File: src/rtl/ifns_tx_packer_if.sv
// ---------------------------------------------------------------------------
// ifns_tx_packer_if
//  Bundles the word-stream input and the chunk-stream output of the IFNS
//  transmit packer.
//  Modports:
//    master : stream source / encoder side (drives din*, observes the rest)
//    slave  : the packer itself
//  Signals:
//    din, din_valid, din_last  input word, its valid, end-of-frame marker
//    din_ready                 packer can take din this cycle
//    dataout, dout_valid       chunk to the encoder and its strobe
//    dout_last, pad_bits       last-chunk flag and its zero-pad count
// ---------------------------------------------------------------------------
interface ifns_tx_packer_if #(
   parameter int DIN_W  = 32,
   parameter int DOUT_W = 15
);
   localparam int PAD_W = $clog2(DOUT_W + 1);

   logic [DIN_W-1:0]  din;
   logic              din_valid;
   logic              din_last;
   logic              din_ready;
   logic [DOUT_W-1:0] dataout;
   logic              dout_valid;
   logic              dout_last;
   logic [PAD_W-1:0]  pad_bits;

   modport master (
      output din, din_valid, din_last,
      input  din_ready, dataout, dout_valid, dout_last, pad_bits
   );

   modport slave (
      input  din, din_valid, din_last,
      output din_ready, dataout, dout_valid, dout_last, pad_bits
   );
endinterface

File: src/rtl/ifns_tx_packer.sv
// ---------------------------------------------------------------------------
// ifns_tx_packer
//  Upstream feeder for the 21-wire IFNS encoder. Accepts DIN_W-bit words over
//  valid/ready, repacks them LSB-first into DOUT_W-bit chunks (one per clock),
//  and at frame end flushes the residue as a zero-padded, flagged chunk.
//  Ports:
//    clock  rising-edge clock
//    rst_n  asynchronous active-low reset
//    bus    ifns_tx_packer_if.slave (din/din_valid/din_last/din_ready in,
//           dataout/dout_valid/dout_last/pad_bits out, all outputs registered
//           except din_ready, which is combinational from state)
//  Configuration macro:
//    IFNS_PACK_HOLD_IDLE_EN  defined   -> dataout holds last chunk when idle
//                            undefined -> dataout is zero when idle
// ---------------------------------------------------------------------------
module ifns_tx_packer #(
   parameter int DIN_W  = 32,
   parameter int DOUT_W = 15
) (
   input  logic               clock,
   input  logic               rst_n,
   ifns_tx_packer_if.slave    bus
);
   localparam int ACC_W = DIN_W + DOUT_W - 1;
   localparam int CNT_W = $clog2(DIN_W + DOUT_W);
   localparam int PAD_W = $clog2(DOUT_W + 1);

   typedef enum logic {RUN, FLUSH} state_e;

   state_e            state_q, state_d;
   logic [ACC_W-1:0]  acc_q, acc_d;
   logic [CNT_W-1:0]  cnt_q, cnt_d;
   logic [DOUT_W-1:0] dataout_q, dataout_d;
   logic              dout_valid_q, dout_valid_d;
   logic              dout_last_q, dout_last_d;
   logic [PAD_W-1:0]  pad_bits_q, pad_bits_d;

   logic              din_ready;
   logic              accept;
   logic [DOUT_W-1:0] tail_mask;

   // Accept only while fewer than a chunk's worth of bits is held: this is
   // what makes accept and emit mutually exclusive in any cycle.
   assign din_ready = (state_q == RUN) && (cnt_q < CNT_W'(DOUT_W));
   assign accept    = bus.din_valid && din_ready;
   assign tail_mask = ~({DOUT_W{1'b1}} << cnt_q);

   // NOTE: every always_comb output gets a default first so no path leaves a
   // signal unassigned, which would infer a latch.
   always_comb begin
      state_d      = state_q;
      acc_d        = acc_q;
      cnt_d        = cnt_q;
      dout_valid_d = 1'b0;
      dout_last_d  = 1'b0;
      pad_bits_d   = '0;
`ifdef IFNS_PACK_HOLD_IDLE_EN
      dataout_d    = dataout_q;
`else
      dataout_d    = '0;
`endif

      if (accept) begin
         // Fits: cnt_q < DOUT_W, so the shifted word stays inside ACC_W bits.
         acc_d = acc_q | (ACC_W'(bus.din) << cnt_q);
         cnt_d = cnt_q + CNT_W'(DIN_W);
         if (bus.din_last) state_d = FLUSH;
      end else if (cnt_q >= CNT_W'(DOUT_W)) begin
         dataout_d    = acc_q[DOUT_W-1:0];
         dout_valid_d = 1'b1;
         acc_d        = acc_q >> DOUT_W;
         cnt_d        = cnt_q - CNT_W'(DOUT_W);
         // A full chunk that empties the accumulator closes the frame.
         if ((state_q == FLUSH) && (cnt_d == '0)) begin
            dout_last_d = 1'b1;
            state_d     = RUN;
         end
      end else if (state_q == FLUSH) begin
         if (cnt_q != '0) begin
            dataout_d    = acc_q[DOUT_W-1:0] & tail_mask;
            dout_valid_d = 1'b1;
            dout_last_d  = 1'b1;
            pad_bits_d   = PAD_W'(DOUT_W) - PAD_W'(cnt_q);
         end
         acc_d   = '0;
         cnt_d   = '0;
         state_d = RUN;
      end
   end

   // NOTE: state updates use non-blocking assignments so every flop samples
   // the pre-edge values; the reset clears the whole accumulator so a frame
   // cut short by reset cannot leak stale bits into the next one.
   always_ff @(posedge clock or negedge rst_n) begin
      if (!rst_n) begin
         state_q      <= RUN;
         acc_q        <= '0;
         cnt_q        <= '0;
         dataout_q    <= '0;
         dout_valid_q <= 1'b0;
         dout_last_q  <= 1'b0;
         pad_bits_q   <= '0;
      end else begin
         state_q      <= state_d;
         acc_q        <= acc_d;
         cnt_q        <= cnt_d;
         dataout_q    <= dataout_d;
         dout_valid_q <= dout_valid_d;
         dout_last_q  <= dout_last_d;
         pad_bits_q   <= pad_bits_d;
      end
   end

   assign bus.din_ready  = din_ready;
   assign bus.dataout    = dataout_q;
   assign bus.dout_valid = dout_valid_q;
   assign bus.dout_last  = dout_last_q;
   assign bus.pad_bits   = pad_bits_q;

endmodule

File: src/flat_wrapper.sv
// flat-port wrapper written by rule: the top's interface ports become plain ports
module ifns_tx_packer_flat 
#(
   parameter int DIN_W  = 32,
   parameter int DOUT_W = 15
)
  (clock, rst_n, bus_din, bus_din_valid, bus_din_last, bus_din_ready, bus_dataout, bus_dout_valid, bus_dout_last, bus_pad_bits);
  ifns_tx_packer_if #(.DIN_W(DIN_W), .DOUT_W(DOUT_W)) bus_i ();
  input  logic clock;
  input  logic rst_n;
  input wire logic [$bits(bus_i.din)-1:0] bus_din;
  input wire logic [$bits(bus_i.din_valid)-1:0] bus_din_valid;
  input wire logic [$bits(bus_i.din_last)-1:0] bus_din_last;
  output wire logic [$bits(bus_i.din_ready)-1:0] bus_din_ready;
  output wire logic [$bits(bus_i.dataout)-1:0] bus_dataout;
  output wire logic [$bits(bus_i.dout_valid)-1:0] bus_dout_valid;
  output wire logic [$bits(bus_i.dout_last)-1:0] bus_dout_last;
  output wire logic [$bits(bus_i.pad_bits)-1:0] bus_pad_bits;
  assign bus_i.din = bus_din;
  assign bus_i.din_valid = bus_din_valid;
  assign bus_i.din_last = bus_din_last;
  assign bus_din_ready = bus_i.din_ready;
  assign bus_dataout = bus_i.dataout;
  assign bus_dout_valid = bus_i.dout_valid;
  assign bus_dout_last = bus_i.dout_last;
  assign bus_pad_bits = bus_i.pad_bits;
  ifns_tx_packer #(.DIN_W(DIN_W), .DOUT_W(DOUT_W)) u_core (.clock(clock), .rst_n(rst_n), .bus(bus_i));
endmodule
File: config.mk
export PLATFORM = ihp-sg13g2
export DESIGN_NAME = ifns_tx_packer_flat
export DESIGN_NICKNAME = d
export VERILOG_FILES = /design/src/rtl/ifns_tx_packer_if.sv /design/src/rtl/ifns_tx_packer.sv /design/src/flat_wrapper.sv
export SDC_FILE = /design/constraint.sdc
export NUM_CORES = 1
export LEC_CHECK = 0
export BUFFER_PORTS_ARGS = -buffer_cell sg13g2_buf_2
export CAP_MARGIN = 20
export CORE_MARGIN = 20
export CORE_UTILIZATION = 25
export DETAILED_ROUTE_END_ITERATION = 12
export PLACE_DENSITY_LB_ADDON = 0.2
export SYNTH_ARGS = -nofsm -noshare
export SYNTH_HDL_FRONTEND = slang
export SYNTH_SLANG_ARGS = --single-unit
File: constraint.sdc
create_clock -name clock -period 1.2 [get_ports clock]
set_clock_uncertainty 0.1 [all_clocks]
set_input_delay 0.06 -clock clock [delete_from_list [all_inputs] [get_ports clock]]
set_output_delay 0.06 -clock clock [all_outputs]
set_load 0.02 [all_outputs]
==> impl_results.rst, run 1 <==
.. list-table::
   :header-rows: 1

   * - Metric
     - Value
   * - 1st-pass router iterations
     - 4
   * - Antenna violations before repair
     - 0
   * - TritonCTS Buffers
     - 17
   * - WL Metal2
     - approximately 15000 um
   * - Commonest cells post-synth
     - sg13g2_dfrbpq_1, sg13g2_a21oi_1, sg13g2_o21ai_1
   * - Routed wire length
     - between 20000 and 30000 um
   * - Maximum number of buffers from clock root to sink
     - 2
   * - Synth top area share
     - 0.3692
   * - Remaining DRCs
     - 0
   * - GRT Residual Overflow
     - 0
   * - Instance count of the mapped netlist
     - 547
   * - Core Footprint
     - 0.03812 mm2
   * - Post-Place Setup Slack
     - -327.9 ps
   * - Number of max-slew violations in the final report
     - 0
   * - Worst-path clk slew
     - 30 ps
   * - Clock tree from TritonCTS
     - done
   * - Flop and latch count out of synthesis
     - 74
   * - Average cell area after synthesis
     - 17.95 um2
   * - Post-layout minimum cycle time
     - 1455 ps
   * - Routed length per placed instance
     - between 30 and 40 um
   * - Final period utilization
     - 1.212
   * - Setup repair after global routing missed its margin
     - yes
   * - VDD IR-drop max
     - 45300 uV
   * - Count of different cell masters after synthesis
     - 31
   * - Levels on crit path
     - 8
   * - DIE WIDTH
     - 238.2 um
   * - Count of final hold-check violations
     - 0
   * - Maximum level of the CTS H-tree
     - 4
   * - Largest net degree at the start of global routing
     - 17
   * - Most frequently used cell type in the post-synthesis netlist
     - sg13g2_dfrbpq_1
   * - Number of global-route vias before repair
     - roughly 5500
   * - Die outline area
     - ~0.057 mm2
   * - Required time of the critical path
     - 1280 ps
   * - CP endpoint kind
     - flop
   * - Bufs and invs on worst path
     - 3
   * - Number of failing setup endpoints in the final timing report
     - slightly above 70
   * - Effective utilization at floorplan
     - 0.2576
   * - Syn nets
     - about 580
   * - Metal4 Routed Length
     - 887 um
   * - First-pass GRT wire length
     - 42690 um
   * - Cell types occupying the most area after synthesis
     - sg13g2_dfrbpq_1, sg13g2_mux4_1, sg13g2_mux2_1
   * - Family with the most delay on the worst path
     - compound AO/OA/AOI/OAI gates
   * - Slew margin rel.
     - 0.9061
   * - Count of input and output buffers
     - 57
   * - Total number of tap cells
     - 0
   * - Number of cells traversed by the worst hold path
     - 4
   * - LEAKAGE
     - 1618 nW
   * - Number of primary I/O pins
     - 58
   * - Root cell of the clock tree
     - sg13g2_buf_8
   * - RD Place Congestion
     - 0.5290
   * - Vertical die dimension
     - ~240 um
   * - Power density cells
     - 1343 mW/mm2
   * - WP data arrival
     - 1530 ps
   * - DRT iter0 DRCs
     - 209
   * - Routing usage on Metal3
     - 0.1164
   * - Worst reg2reg path depth
     - 8
   * - Seq/Total Area, Yosys
     - 0.3692
   * - Slowest stage cell on the critical path
     - sg13g2_dfrbpq_2
   * - Clock latency on the worst-skew pair
     - 310 ps
   * - Status
     - finished, violations left
   * - CP startpoint kind
     - flop
   * - Final WS setup
     - -254.9 ps
   * - Netlist area before placement
     - 0.009820 mm2
   * - Number of fill cells
     - 2448
   * - Antenna diode count
     - 0
   * - Tightest Pin Transition
     - 235.5 ps
   * - Max-Cap Viols
     - 0
   * - Timing-limited maximum frequency
     - 687.3 MHz
   * - Routing usage on Metal2
     - 0.1556
   * - Area leader, netlist
     - sg13g2_dfrbpq_1
   * - Number of max-fanout violations in the final report
     - 1
   * - HPWL after DPL
     - 23370 um
   * - Kind of critical path
     - reg2reg
   * - Worst Path Max Fanout
     - 4
   * - Area growth from synthesis to layout
     - 42.65%
   * - Hold WS
     - 33.96 ps
   * - Global routing's busiest layer
     - Metal2
   * - Remaining number of nets flagged by the antenna check after routing
     - 0
   * - Number of core rows
     - 51
   * - Top FF cell, synth
     - sg13g2_dfrbpq_1
   * - Critical path's largest stage delay
     - between 200 and 250 ps
   * - Metal4 layer usage reported by global route
     - 0.0009124
   * - GR Util All Layers
     - 0.06726
   * - Crit-path cells
     - buf_8 > buf_8 > mux4_1 > a22oi_1 > o21ai_1 > buf_2 > a221oi_1 > nor3_1
   * - Count of vias placed by the detailed router
     - approximately 5300
   * - Fraction of final layout cells with drive strength greater than 1
     - 0.3088
   * - YS warnings
     - 1
   * - CTS sink count
     - 74
   * - Post-layout nets
     - 852
   * - Ratio of routed vias to standard cells
     - 6.404
   * - Failing checks
     - max-fanout violations, negative setup slack
   * - Metal3 Routed Length
     - roughly 14000 um
   * - Worst hold-check path type
     - in2reg
   * - Cell occurring most often along the worst timing path
     - sg13g2_buf_8
-- layout by cell type (no fill, tap or decap), types with 6 or more instances in the layout --
cell type	n
sg13g2_nor3_1	11
sg13g2_buf_2	100
sg13g2_buf_8	41
sg13g2_and2_2	9
sg13g2_a21oi_1	35
sg13g2_and2_1	16
sg13g2_buf_1	140
sg13g2_a221oi_1	16
sg13g2_buf_4	12
sg13g2_nor2_1	26
sg13g2_nand2_1	37
sg13g2_nand3_1	15
sg13g2_o21ai_1	55
sg13g2_mux4_1	43
sg13g2_nand2_2	11
sg13g2_buf_16	33
sg13g2_mux2_2	10
sg13g2_a22oi_1	16
sg13g2_dfrbpq_1	70
sg13g2_nor2_2	6
sg13g2_a21oi_2	20
sg13g2_nor2b_1	11
sg13g2_inv_1	20
sg13g2_mux2_1	43
-- worst register-to-register path: cells and delay by family, from the launching register on --
family | cells | stage delay, ps
AND/OR/NAND/NOR | 1 | 70
multiplexers | 1 | 210
AO/OA/AOI/OAI | 3 | 430
buffers and inverters | 3 | 310
flip-flops | 1 | 230
-- per-layer routing --
layer / vias to the layer above / share of wire
Metal1: 2680 / -
Metal2: 2519 / 0.50
Metal3: 110 / 0.47
Metal5: - / 0
Metal4: 0 / 0.030
-- through the flow --
stage | utilization | setup TNS, ps | power [mW] | area (um2) | cells
6_report | 0.3674 | -8414 | 18.82 | 14010 | 829
4_1_cts | 0.3443 | -7529 | 17.55 | 13130 | 804
5_1_grt | 0.3674 | -12720 | 19.78 | 14010 | 829
3_3_place_gp | 0.3069 | -10710 | 13.80 | 11700 | 750
3_5_place_dp | 0.3071 | -12770 | 13.83 | 11710 | 751
2_1_floorplan | - | -39.41 | 10.52 | 9910 | 547
-- path summary, 6_finish.rpt --
check	start	end	slack, ps
setup reg to reg	u_core.cnt_q[0]$_DFFE_PN0P_	u_core.acc_q[9]$_DFFE_PN0P_	-250
hold / removal	bus_din[31]	u_core.acc_q[38]$_DFFE_PN0P_	30
setup / recovery	u_core.cnt_q[0]$_DFFE_PN0P_	u_core.acc_q[9]$_DFFE_PN0P_	-250
max in group asynchronous	rst_n	u_core.bus.dataout[14]$_DFF_PN0_	350
hold reg to reg	u_core.acc_q[1]$_DFFE_PN0P_	u_core.bus.dataout[1]$_DFF_PN0_	160
min in group asynchronous	rst_n	u_core.cnt_q[2]$_DFFE_PN0P_	300
-- sequential cells by signal, indices dropped and copies added, names as in the netlist --
register               flops
u_core.state_q             1
u_core.bus.dout_last       1
u_core.cnt_q               6
u_core.acc_q              46
u_core.bus.dout_valid      1
u_core.bus.dataout        15
u_core.bus.pad_bits        4
-- cells by family (layout without fill, tap and decap cells) --
| family | after synthesis | in the layout | share of synthesized area |
|---|---|---|---|
| simple gates | 159 | 159 | 0.1362 |
| mux | 96 | 96 | 0.2650 |
| compound gates | 146 | 146 | 0.1481 |
| flops | 74 | 74 | 0.3692 |
| buf+inv | 72 | 354 | 0.08149 |
-- power by group --
part | switching [mW] | total, mW | internal (mW)
Sequential | 0.336 | 4.92 | 4.58
Clock | 0.888 | 2.98 | 2.09
Combinational | 4.82 | 10.9 | 6.09
Total | 6.05 | 18.8 | 12.8
-- final cells by class --
cell class | count | area (um2) | share of cell area
Clock inverter | 6 | 32.66 | 0.002332
Timing Repair Buffer | 303 | 3796 | 0.2710
Inverter | 19 | 119.8 | 0.008549
Clock buffer | 26 | 814.7 | 0.05816
Multi-Input combinational cell | 401 | 5612 | 0.4006
Sequential cell | 74 | 3632 | 0.2593
-- what timing repair did --
item,CTS,global route
setup endpoints to repair,73,71
endpoints found under the hold margin,11,0
hold buffers,3,0
setup buffers,19,32
pin swaps,22,50
gates resized for setup,63,90
No activity file was read; power rests on OpenSTA's default activity.
==> run 2, diff against run 1 <==
==> constraint.sdc (replaced) <==
create_clock -name clock -period 1.5 [get_ports clock]
set_clock_uncertainty 0.1 [all_clocks]
set_input_delay 0.075 -clock clock [delete_from_list [all_inputs] [get_ports clock]]
set_output_delay 0.075 -clock clock [all_outputs]
set_load 0.02 [all_outputs]
==> run 2 against run 1 <==
  * The run ends with max-fanout violations unresolved
  * Register-to-register slack better by 320 ps
  * Global-route usage fell by 0.29 points
  * Combinational power is 38% lower
  * Sequential power is 20% lower
  * Worst setup slack improved by 320 ps
  * Final cell count down 13%
  * Clock-buffer cell count down 9
  * Critical path depth shrank 1
  * Power is 31% lower
  * Clock power down 23%
  * Sequential share of layout area rose by 4.3 points
  * Design area is 14% lower
  * Critical path type is now reg2out
  * Highest routed layer is now Metal5
==> impl_results.rst, run 2 (synthesized netlist as in run 1, its figures left out) <==
.. list-table::
   :header-rows: 1

   * - Metric
     - Value
   * - Setup repair after global routing missed its margin
     - no
   * - Number of standard cells in the final layout excluding fillers
     - 721 (-13%)
   * - Timing-limited maximum frequency
     - roughly 700 MHz
   * - Core Footprint
     - 0.03812 mm2 (unchanged)
   * - 1st-pass router iterations
     - 4 (unchanged)
   * - Worst hold-check path type
     - in2reg
   * - Fraction of final layout cells with drive strength greater than 1
     - 0.1983 (-0.1105)
   * - DIE WIDTH
     - 238.2 um (unchanged)
   * - Number of fill cells
     - 2550 (+4.2%)
   * - Post-layout nets
     - 753 (-12%)
   * - Worst-path clk slew
     - 30 ps (about the same)
   * - Most frequent standard cell in the layout excluding fill and tap cells
     - sg13g2_buf_1
   * - Failing checks
     - max-fanout violations
   * - Power after layout
     - 12.97 mW (-31%)
   * - HPWL after DPL
     - 22850 um (-2.2%)
   * - Post-layout minimum cycle time
     - around 1400 ps
   * - Antenna violations before repair
     - 0 (unchanged)
   * - Vertical die dimension
     - 238.2 um (unchanged)
   * - Global routing's busiest layer
     - Metal2
   * - WP data arrival
     - 1260 ps (-270 ps)
   * - RD Place Congestion
     - 0.5210 (-1.5%)
   * - Maximum number of buffers from clock root to sink
     - 2 (unchanged)
   * - Max-Cap Viols
     - 0 (unchanged)
   * - Number of primary I/O pins
     - 58 (unchanged)
   * - Final period utilization
     - 0.9565
   * - GR Util All Layers
     - 0.06440 (-0.002864)
   * - Multi-input gate area in the final layout
     - 0.005414 mm2 (-3.5%)
   * - Cell total after placement
     - 689 (-8.3%)
   * - Remaining DRCs
     - 0 (unchanged)
   * - Number of failing setup endpoints in the final timing report
     - 0 (-100%)
   * - Ratio of routed vias to standard cells
     - 6.881 (+7.4%)
   * - Count of vias placed by the detailed router
     - 4961 (-6.6%)
   * - Number of core rows
     - 51 (unchanged)
   * - Placed Area
     - 0.01108 mm2 (-5.4%)
   * - VDD IR-drop max
     - 11490 uV (-75%)
   * - Total number of tap cells
     - 0 (unchanged)
   * - Storage cell area
     - 0.003629 mm2 (about the same)
   * - Die outline area
     - 0.05673 mm2 (unchanged)
   * - CP startpoint kind
     - flop
   * - Number of max-fanout violations in the final report
     - 1 (unchanged)
   * - Remaining number of nets flagged by the antenna check after routing
     - 0 (unchanged)
   * - TritonCTS Buffers
     - 17 (unchanged)
   * - Required time of the critical path
     - 1320 ps (+40 ps)
   * - Root cell of the clock tree
     - sg13g2_buf_8
   * - First-pass GRT wire length
     - 40620 um (-4.9%)
   * - Status
     - finished, violations left
   * - Power density cells
     - 1081 mW/mm2 (-20%)
   * - Number of max-slew violations in the final report
     - 0 (unchanged)
   * - Count of input and output buffers
     - 57 (unchanged)
   * - Kind of critical path
     - reg2out
   * - LEAKAGE
     - 1700 nW (+5.1%)
   * - Tightest Pin Transition
     - 296.2 ps (+60.66 ps)
   * - Antenna diode count
     - 0 (unchanged)
   * - CTS sink count
     - 74 (unchanged)
   * - Routing usage on Metal3
     - 0.1186 (+0.002141)
   * - Area growth from synthesis to layout
     - 22.23%
   * - GRT Residual Overflow
     - 0 (unchanged)
   * - Commonest cells after routing, fill and taps aside
     - sg13g2_buf_1, sg13g2_buf_2, sg13g2_dfrbpq_1
   * - Routed wire length
     - 27600 um (-6.0%)
   * - Clock latency on the worst-skew pair
     - 300 ps (about the same)
   * - Metal4 layer usage reported by global route
     - 0.001901 (+0.0009884)
   * - Maximum level of the CTS H-tree
     - 4 (unchanged)
   * - Number of global-route vias before repair
     - 5373 (-3.1%)
   * - Routing usage on Metal2
     - 0.1388 (-0.01673)
   * - Worst Path Max Fanout
     - 7 (+3)
   * - Largest net degree at the start of global routing
     - 17 (unchanged)
   * - CP endpoint kind
     - output pin
   * - Clock tree from TritonCTS
     - done
   * - Cell area after layout
     - 0.01200 mm2 (-14%)
   * - Largest reg by FF count
     - u_core.acc_q
   * - Routed length per placed instance
     - 38.27 um (+8.1%)
   * - Flip-flop count of the largest register after layout
     - 46 (unchanged)
   * - Final standard cell utilization of the core
     - 0.3148 (-0.05259)
   * - Slew margin rel.
     - 0.8819 (-0.02419)
   * - DRT iter0 DRCs
     - 249 (+19%)
   * - Effective utilization at floorplan
     - 0.2576 (unchanged)
   * - Count of final hold-check violations
     - 0 (unchanged)
-- run 2: changes by cell type in the layout (fill, tap and decap cells not counted), moves of 9 or more --
cell / change
sg13g2_a21oi_1: +18
sg13g2_buf_1: -51
sg13g2_and2_1: +9
sg13g2_nand2_1: +10
sg13g2_and2_2: -9
sg13g2_a21oi_2: -18
sg13g2_nand2_2: -10
sg13g2_buf_2: -15
sg13g2_buf_8: -21
sg13g2_buf_16: -16
-- run 2: cell type report --
type                    instances  share of cell area
multi-input cells             401              0.4511
flip-flops and latches         74              0.3023
repair buffers                204              0.1717
clock buffers                  17             0.06243
inverters                      19            0.009675
clock inverters                 6            0.002721
-- run 2: worst paths after layout --
check                                       startpoint                               end  slack, ps  cells after the start
max                        u_core.cnt_q[0]$_DFFE_PN0P_                     bus_din_ready         70                      7
min                                        bus_din[31]      u_core.acc_q[38]$_DFFE_PN0P_         70                      4
max reg2reg                u_core.cnt_q[0]$_DFFE_PN0P_      u_core.acc_q[19]$_DFFE_PN0P_         70                      8
min reg2reg                u_core.acc_q[5]$_DFFE_PN0P_   u_core.bus.dataout[5]$_DFF_PN0_        170                      2
max in group asynchronous                        rst_n  u_core.bus.pad_bits[0]$_DFF_PN0_        460                      4
min in group asynchronous                        rst_n   u_core.bus.dataout[0]$_DFF_PN0_        280                      2
-- run 2: critical path: stages, from the launching register on --
cell and delay, ps:
sg13g2_dfrbpq_2 200, sg13g2_buf_8 100, sg13g2_nand4_1 220, sg13g2_buf_4 150, sg13g2_nand3_1 80, sg13g2_inv_4 50
sg13g2_buf_8 80, sg13g2_buf_4 80
-- run 2: power by group --
part           internal (mW)  switching, mW  total [mW]
Clock                   1.61          0.691        2.30
Sequential              3.66          0.259        3.92
Combinational           3.33           3.43        6.75
-- run 2: routing by layer --
| layer | share of wire | wire (um) |
|---|---|---|
| Metal4 | 0.033 | 901 |
| Metal5 | 0.0018 | 49 |
| Metal2 | 0.46 | 12570 |
| Metal3 | 0.51 | 14070 |
-- run 2: timing repair --
action                                  in CTS  in global routing
setup buffers                                3                  3
resized for setup                            2                 11
endpoints found under the hold margin        9                  0
pin swaps                                    2                  5
hold buffers                                 3                  0
endpoints found under the setup margin       4                 13
-- run 2: stage by stage --
stage	setup slack (ps)	hold WS, ps	TNS [ps]
detailed placement	-37.73	160.5	-45.03
floorplan	230.3	72.01	0
CTS	4.562	39.71	0
global placement	-29.10	158.6	-29.10
global route	0.2371	60.33	0
finish	65.29	72.23	0
==> run 3, diff against run 2 <==
--- a/config.mk
+++ b/config.mk
@@ -7,6 +7,7 @@
 export LEC_CHECK = 0
 export BUFFER_PORTS_ARGS = -buffer_cell sg13g2_buf_2
 export CAP_MARGIN = 20
+export CORE_ASPECT_RATIO = 0.8
 export CORE_MARGIN = 20
 export CORE_UTILIZATION = 25
 export DETAILED_ROUTE_END_ITERATION = 12
==> constraint.sdc (replaced) <==
create_clock -name clock -period 1.5 [get_ports clock]
set_clock_uncertainty 0.1 [all_clocks]
set_input_delay 0.075 -clock clock [delete_from_list [all_inputs] [get_ports clock]]
set_output_delay 0.075 -clock clock [all_outputs]
set_load 0.05 [all_outputs]
==> run 3 against run 2 <==
  * The flow still finishes with violations (max-fanout violations)
  * Fmax fell by 2.5%
  * Combinational power increased by 3%
  * Flip-flop and latch count is the same
  * Via count fell by 3.3%
  * Clock power is essentially flat
  * First-iteration DRC count increased by 13%
  * Final cell count is 1.9% lower
  * Design area decreased by 0.89%
  * Power up 1.6%
  * Wire length grew 0.86%
  * Critical path type is now reg2reg
  * Critical endpoint is now u_core.acc_q[39]$_DFFE_PN0P_
==> impl_results.rst, run 3 (synthesized netlist as in run 1, its figures left out) <==
.. list-table::
   :header-rows: 1

   * - Metric
     - Value
   * - TritonCTS Buffers
     - 17 (unchanged)
   * - Most frequent standard cell in the layout excluding fill and tap cells
     - sg13g2_buf_2
   * - Number of standard cells in the final layout excluding fillers
     - 707 (-1.9%)
   * - Required time of the critical path
     - 1550 ps (+230 ps)
   * - GR Util All Layers
     - 0.06472 (+0.0003249)
   * - Clock latency on the worst-skew pair
     - 300 ps (about the same)
   * - Number of primary I/O pins
     - 58 (unchanged)
   * - Worst Path Max Fanout
     - 8 (+1)
   * - Power density cells
     - 1108 mW/mm2 (+2.5%)
   * - Effective utilization at floorplan
     - 0.2552 (-0.002356)
   * - Root cell of the clock tree
     - sg13g2_buf_8
   * - First-pass GRT wire length
     - 41390 um (+1.9%)
   * - Post-layout minimum cycle time
     - 1472 ps (+36.92 ps)
   * - Count of vias placed by the detailed router
     - 4798 (-3.3%)
   * - Flip-flop count of the largest register after layout
     - 46 (unchanged)
   * - Bufs and invs on worst path
     - 3 (-2)
   * - DRT iter0 DRCs
     - 281 (+13%)
   * - Cell total after placement
     - 674 (-2.2%)
   * - Routed wire length
     - 27830 um (+0.86%)
   * - Maximum number of buffers from clock root to sink
     - 2 (unchanged)
   * - Ratio of routed vias to standard cells
     - 6.786 (-1.4%)
   * - Antenna violations before repair
     - 0 (unchanged)
   * - Number of global-route vias before repair
     - 5244 (-2.4%)
   * - Post-Place Setup Slack
     - 33.35 ps (+71.08 ps)
   * - Number of core rows
     - 46 (-9.8%)
   * - Slew margin rel.
     - 0.8699 (-0.01201)
   * - GRT Residual Overflow
     - 0 (unchanged)
   * - Number of max-fanout violations in the final report
     - 1 (unchanged)
   * - RD Place Congestion
     - 0.4904 (-5.9%)
   * - Placed Area
     - 0.01094 mm2 (-1.2%)
   * - Largest reg by FF count
     - u_core.acc_q
   * - Worst hold-check path type
     - in2reg
   * - Area growth from synthesis to layout
     - 21.14%
   * - Critical path's largest stage delay
     - 260 ps (+40 ps)
   * - Number of max-slew violations in the final report
     - 0 (unchanged)
   * - Count of final hold-check violations
     - 0 (unchanged)
   * - Cell area after layout
     - 0.01190 mm2 (-0.89%)
   * - Routed length per placed instance
     - 39.37 um (+2.9%)
   * - Largest net degree at the start of global routing
     - 17 (unchanged)
   * - CP endpoint kind
     - flop
   * - Status
     - finished, violations left
   * - Max-Cap Viols
     - 0 (unchanged)
   * - Timing-limited maximum frequency
     - 679.5 MHz (-2.5%)
   * - DIE WIDTH
     - 261.6 um (+9.8%)
   * - CTS sink count
     - 74 (unchanged)
   * - Total number of tap cells
     - 0 (unchanged)
   * - Die outline area
     - 0.05683 mm2 (+0.18%)
   * - WP data arrival
     - 1530 ps (+270 ps)
   * - Slowest stage cell on the critical path
     - sg13g2_mux4_1
   * - Final standard cell utilization of the core
     - 0.3092 (-0.005662)
   * - Count of input and output buffers
     - 57 (unchanged)
   * - Tightest Pin Transition
     - 326.3 ps (+30.12 ps)
   * - Final period utilization
     - 0.9811 (+0.02461)
   * - CP startpoint kind
     - flop
   * - Clock tree from TritonCTS
     - done
   * - Kind of critical path
     - reg2reg
   * - Failing checks
     - max-fanout violations
   * - Fraction of final layout cells with drive strength greater than 1
     - 0.2037 (+0.005342)
   * - Number of failing setup endpoints in the final timing report
     - 0 (unchanged)
   * - 1st-pass router iterations
     - 4 (unchanged)
   * - Core Footprint
     - 0.03848 mm2 (+0.92%)
   * - Remaining DRCs
     - 0 (unchanged)
   * - Number of fill cells
     - 2573 (+0.90%)
   * - LEAKAGE
     - 1734 nW (+2.0%)
   * - Family with the most delay on the worst path
     - multiplexers
   * - VDD IR-drop max
     - 14530 uV (+26%)
   * - Worst-path clk slew
     - 30 ps (about the same)
   * - Post-layout nets
     - 739 (-1.9%)
   * - Vertical die dimension
     - 217.3 um (-8.8%)
   * - HPWL after DPL
     - 22940 um (+0.39%)
   * - Crit-path cells
     - buf_8 > buf_8 > buf_8 > mux4_1 > mux2_1 > a221oi_1 > a21oi_1
   * - Remaining number of nets flagged by the antenna check after routing
     - 0 (unchanged)
   * - Commonest cells after routing, fill and taps aside
     - sg13g2_buf_2, sg13g2_buf_1, sg13g2_dfrbpq_1
   * - Antenna diode count
     - 0 (unchanged)
   * - Cell occurring most often along the worst timing path
     - sg13g2_buf_8
   * - Final WS setup
     - 28.36 ps (-36.92 ps)
   * - Maximum level of the CTS H-tree
     - 4 (unchanged)
run 3: changes by cell type in the layout (fill, tap and decap cells not counted), sizes merged:
cell,before,now
buf,218,205
dlygate4sd3,3,2
run 3: path summary, 6_finish.rpt:
kind	cells after the start	from	slack [ps]	end
max	7	u_core.cnt_q[0]$_DFFE_PN0P_	30	u_core.acc_q[39]$_DFFE_PN0P_
max in group asynchronous	4	rst_n	520	u_core.bus.pad_bits[3]$_DFF_PN0_
min	3	bus_din_valid	10	u_core.acc_q[20]$_DFFE_PN0P_
max reg2reg	7	u_core.cnt_q[0]$_DFFE_PN0P_	30	u_core.acc_q[39]$_DFFE_PN0P_
min reg2reg	1	u_core.acc_q[12]$_DFFE_PN0P_	170	u_core.bus.dataout[12]$_DFF_PN0_
min in group asynchronous	2	rst_n	280	u_core.cnt_q[5]$_DFFE_PN0P_
run 3: cell type report:
cell class	count	area, um2	share of cell area
clock inverter	6	32.66	0.002746
inverter	19	112.5	0.009457
multi-input combinational	401	5405	0.4544
timing repair buffer	190	1967	0.1653
sequential	74	3629	0.3051
clock buffer	17	749.3	0.06300
run 3: where the power goes:
part / total (mW) / internal [mW] / switching (mW)
clock network: 2.30 / 1.61 / 0.691
logic: 6.92 / 3.33 / 3.59
registers: 3.96 / 3.66 / 0.298
run 3: tightest hold or removal path, stage by stage:
cell	delay [ps]
sg13g2_buf_2	110
sg13g2_o21ai_1	110
sg13g2_o21ai_1	60
run 3: metal layers:
metal / vias up / GRT usage / wire length (um)
Metal2: 2277 / 0.1438 / 13180
Metal1: 2445 / - / -
Metal5: - / 0 / 0
Metal3: 76 / 0.1168 / 13960
Metal4: 0 / 0.0008345 / 691
run 3: metrics by stage:
stage                     hold slack, ps  power (mW)  TNS [ps]
after detailed placement           161.8       10.68         0
after floorplan                    72.01       8.531         0
after global placement             166.6       10.67    -53.69
after global routing               18.78       13.83    -8.043
final                              11.02       13.18         0
after CTS                          12.91       13.05         0
run 3: what timing repair did:
action | 4_1_cts | 5_1_grt
endpoints found under the hold margin | 2 | 0
endpoints found under the setup margin | 2 | 21
pin swaps | 2 | 3
resized for setup | 3 | 12
setup buffers | 3 | 5
hold buffers | 2 | 0
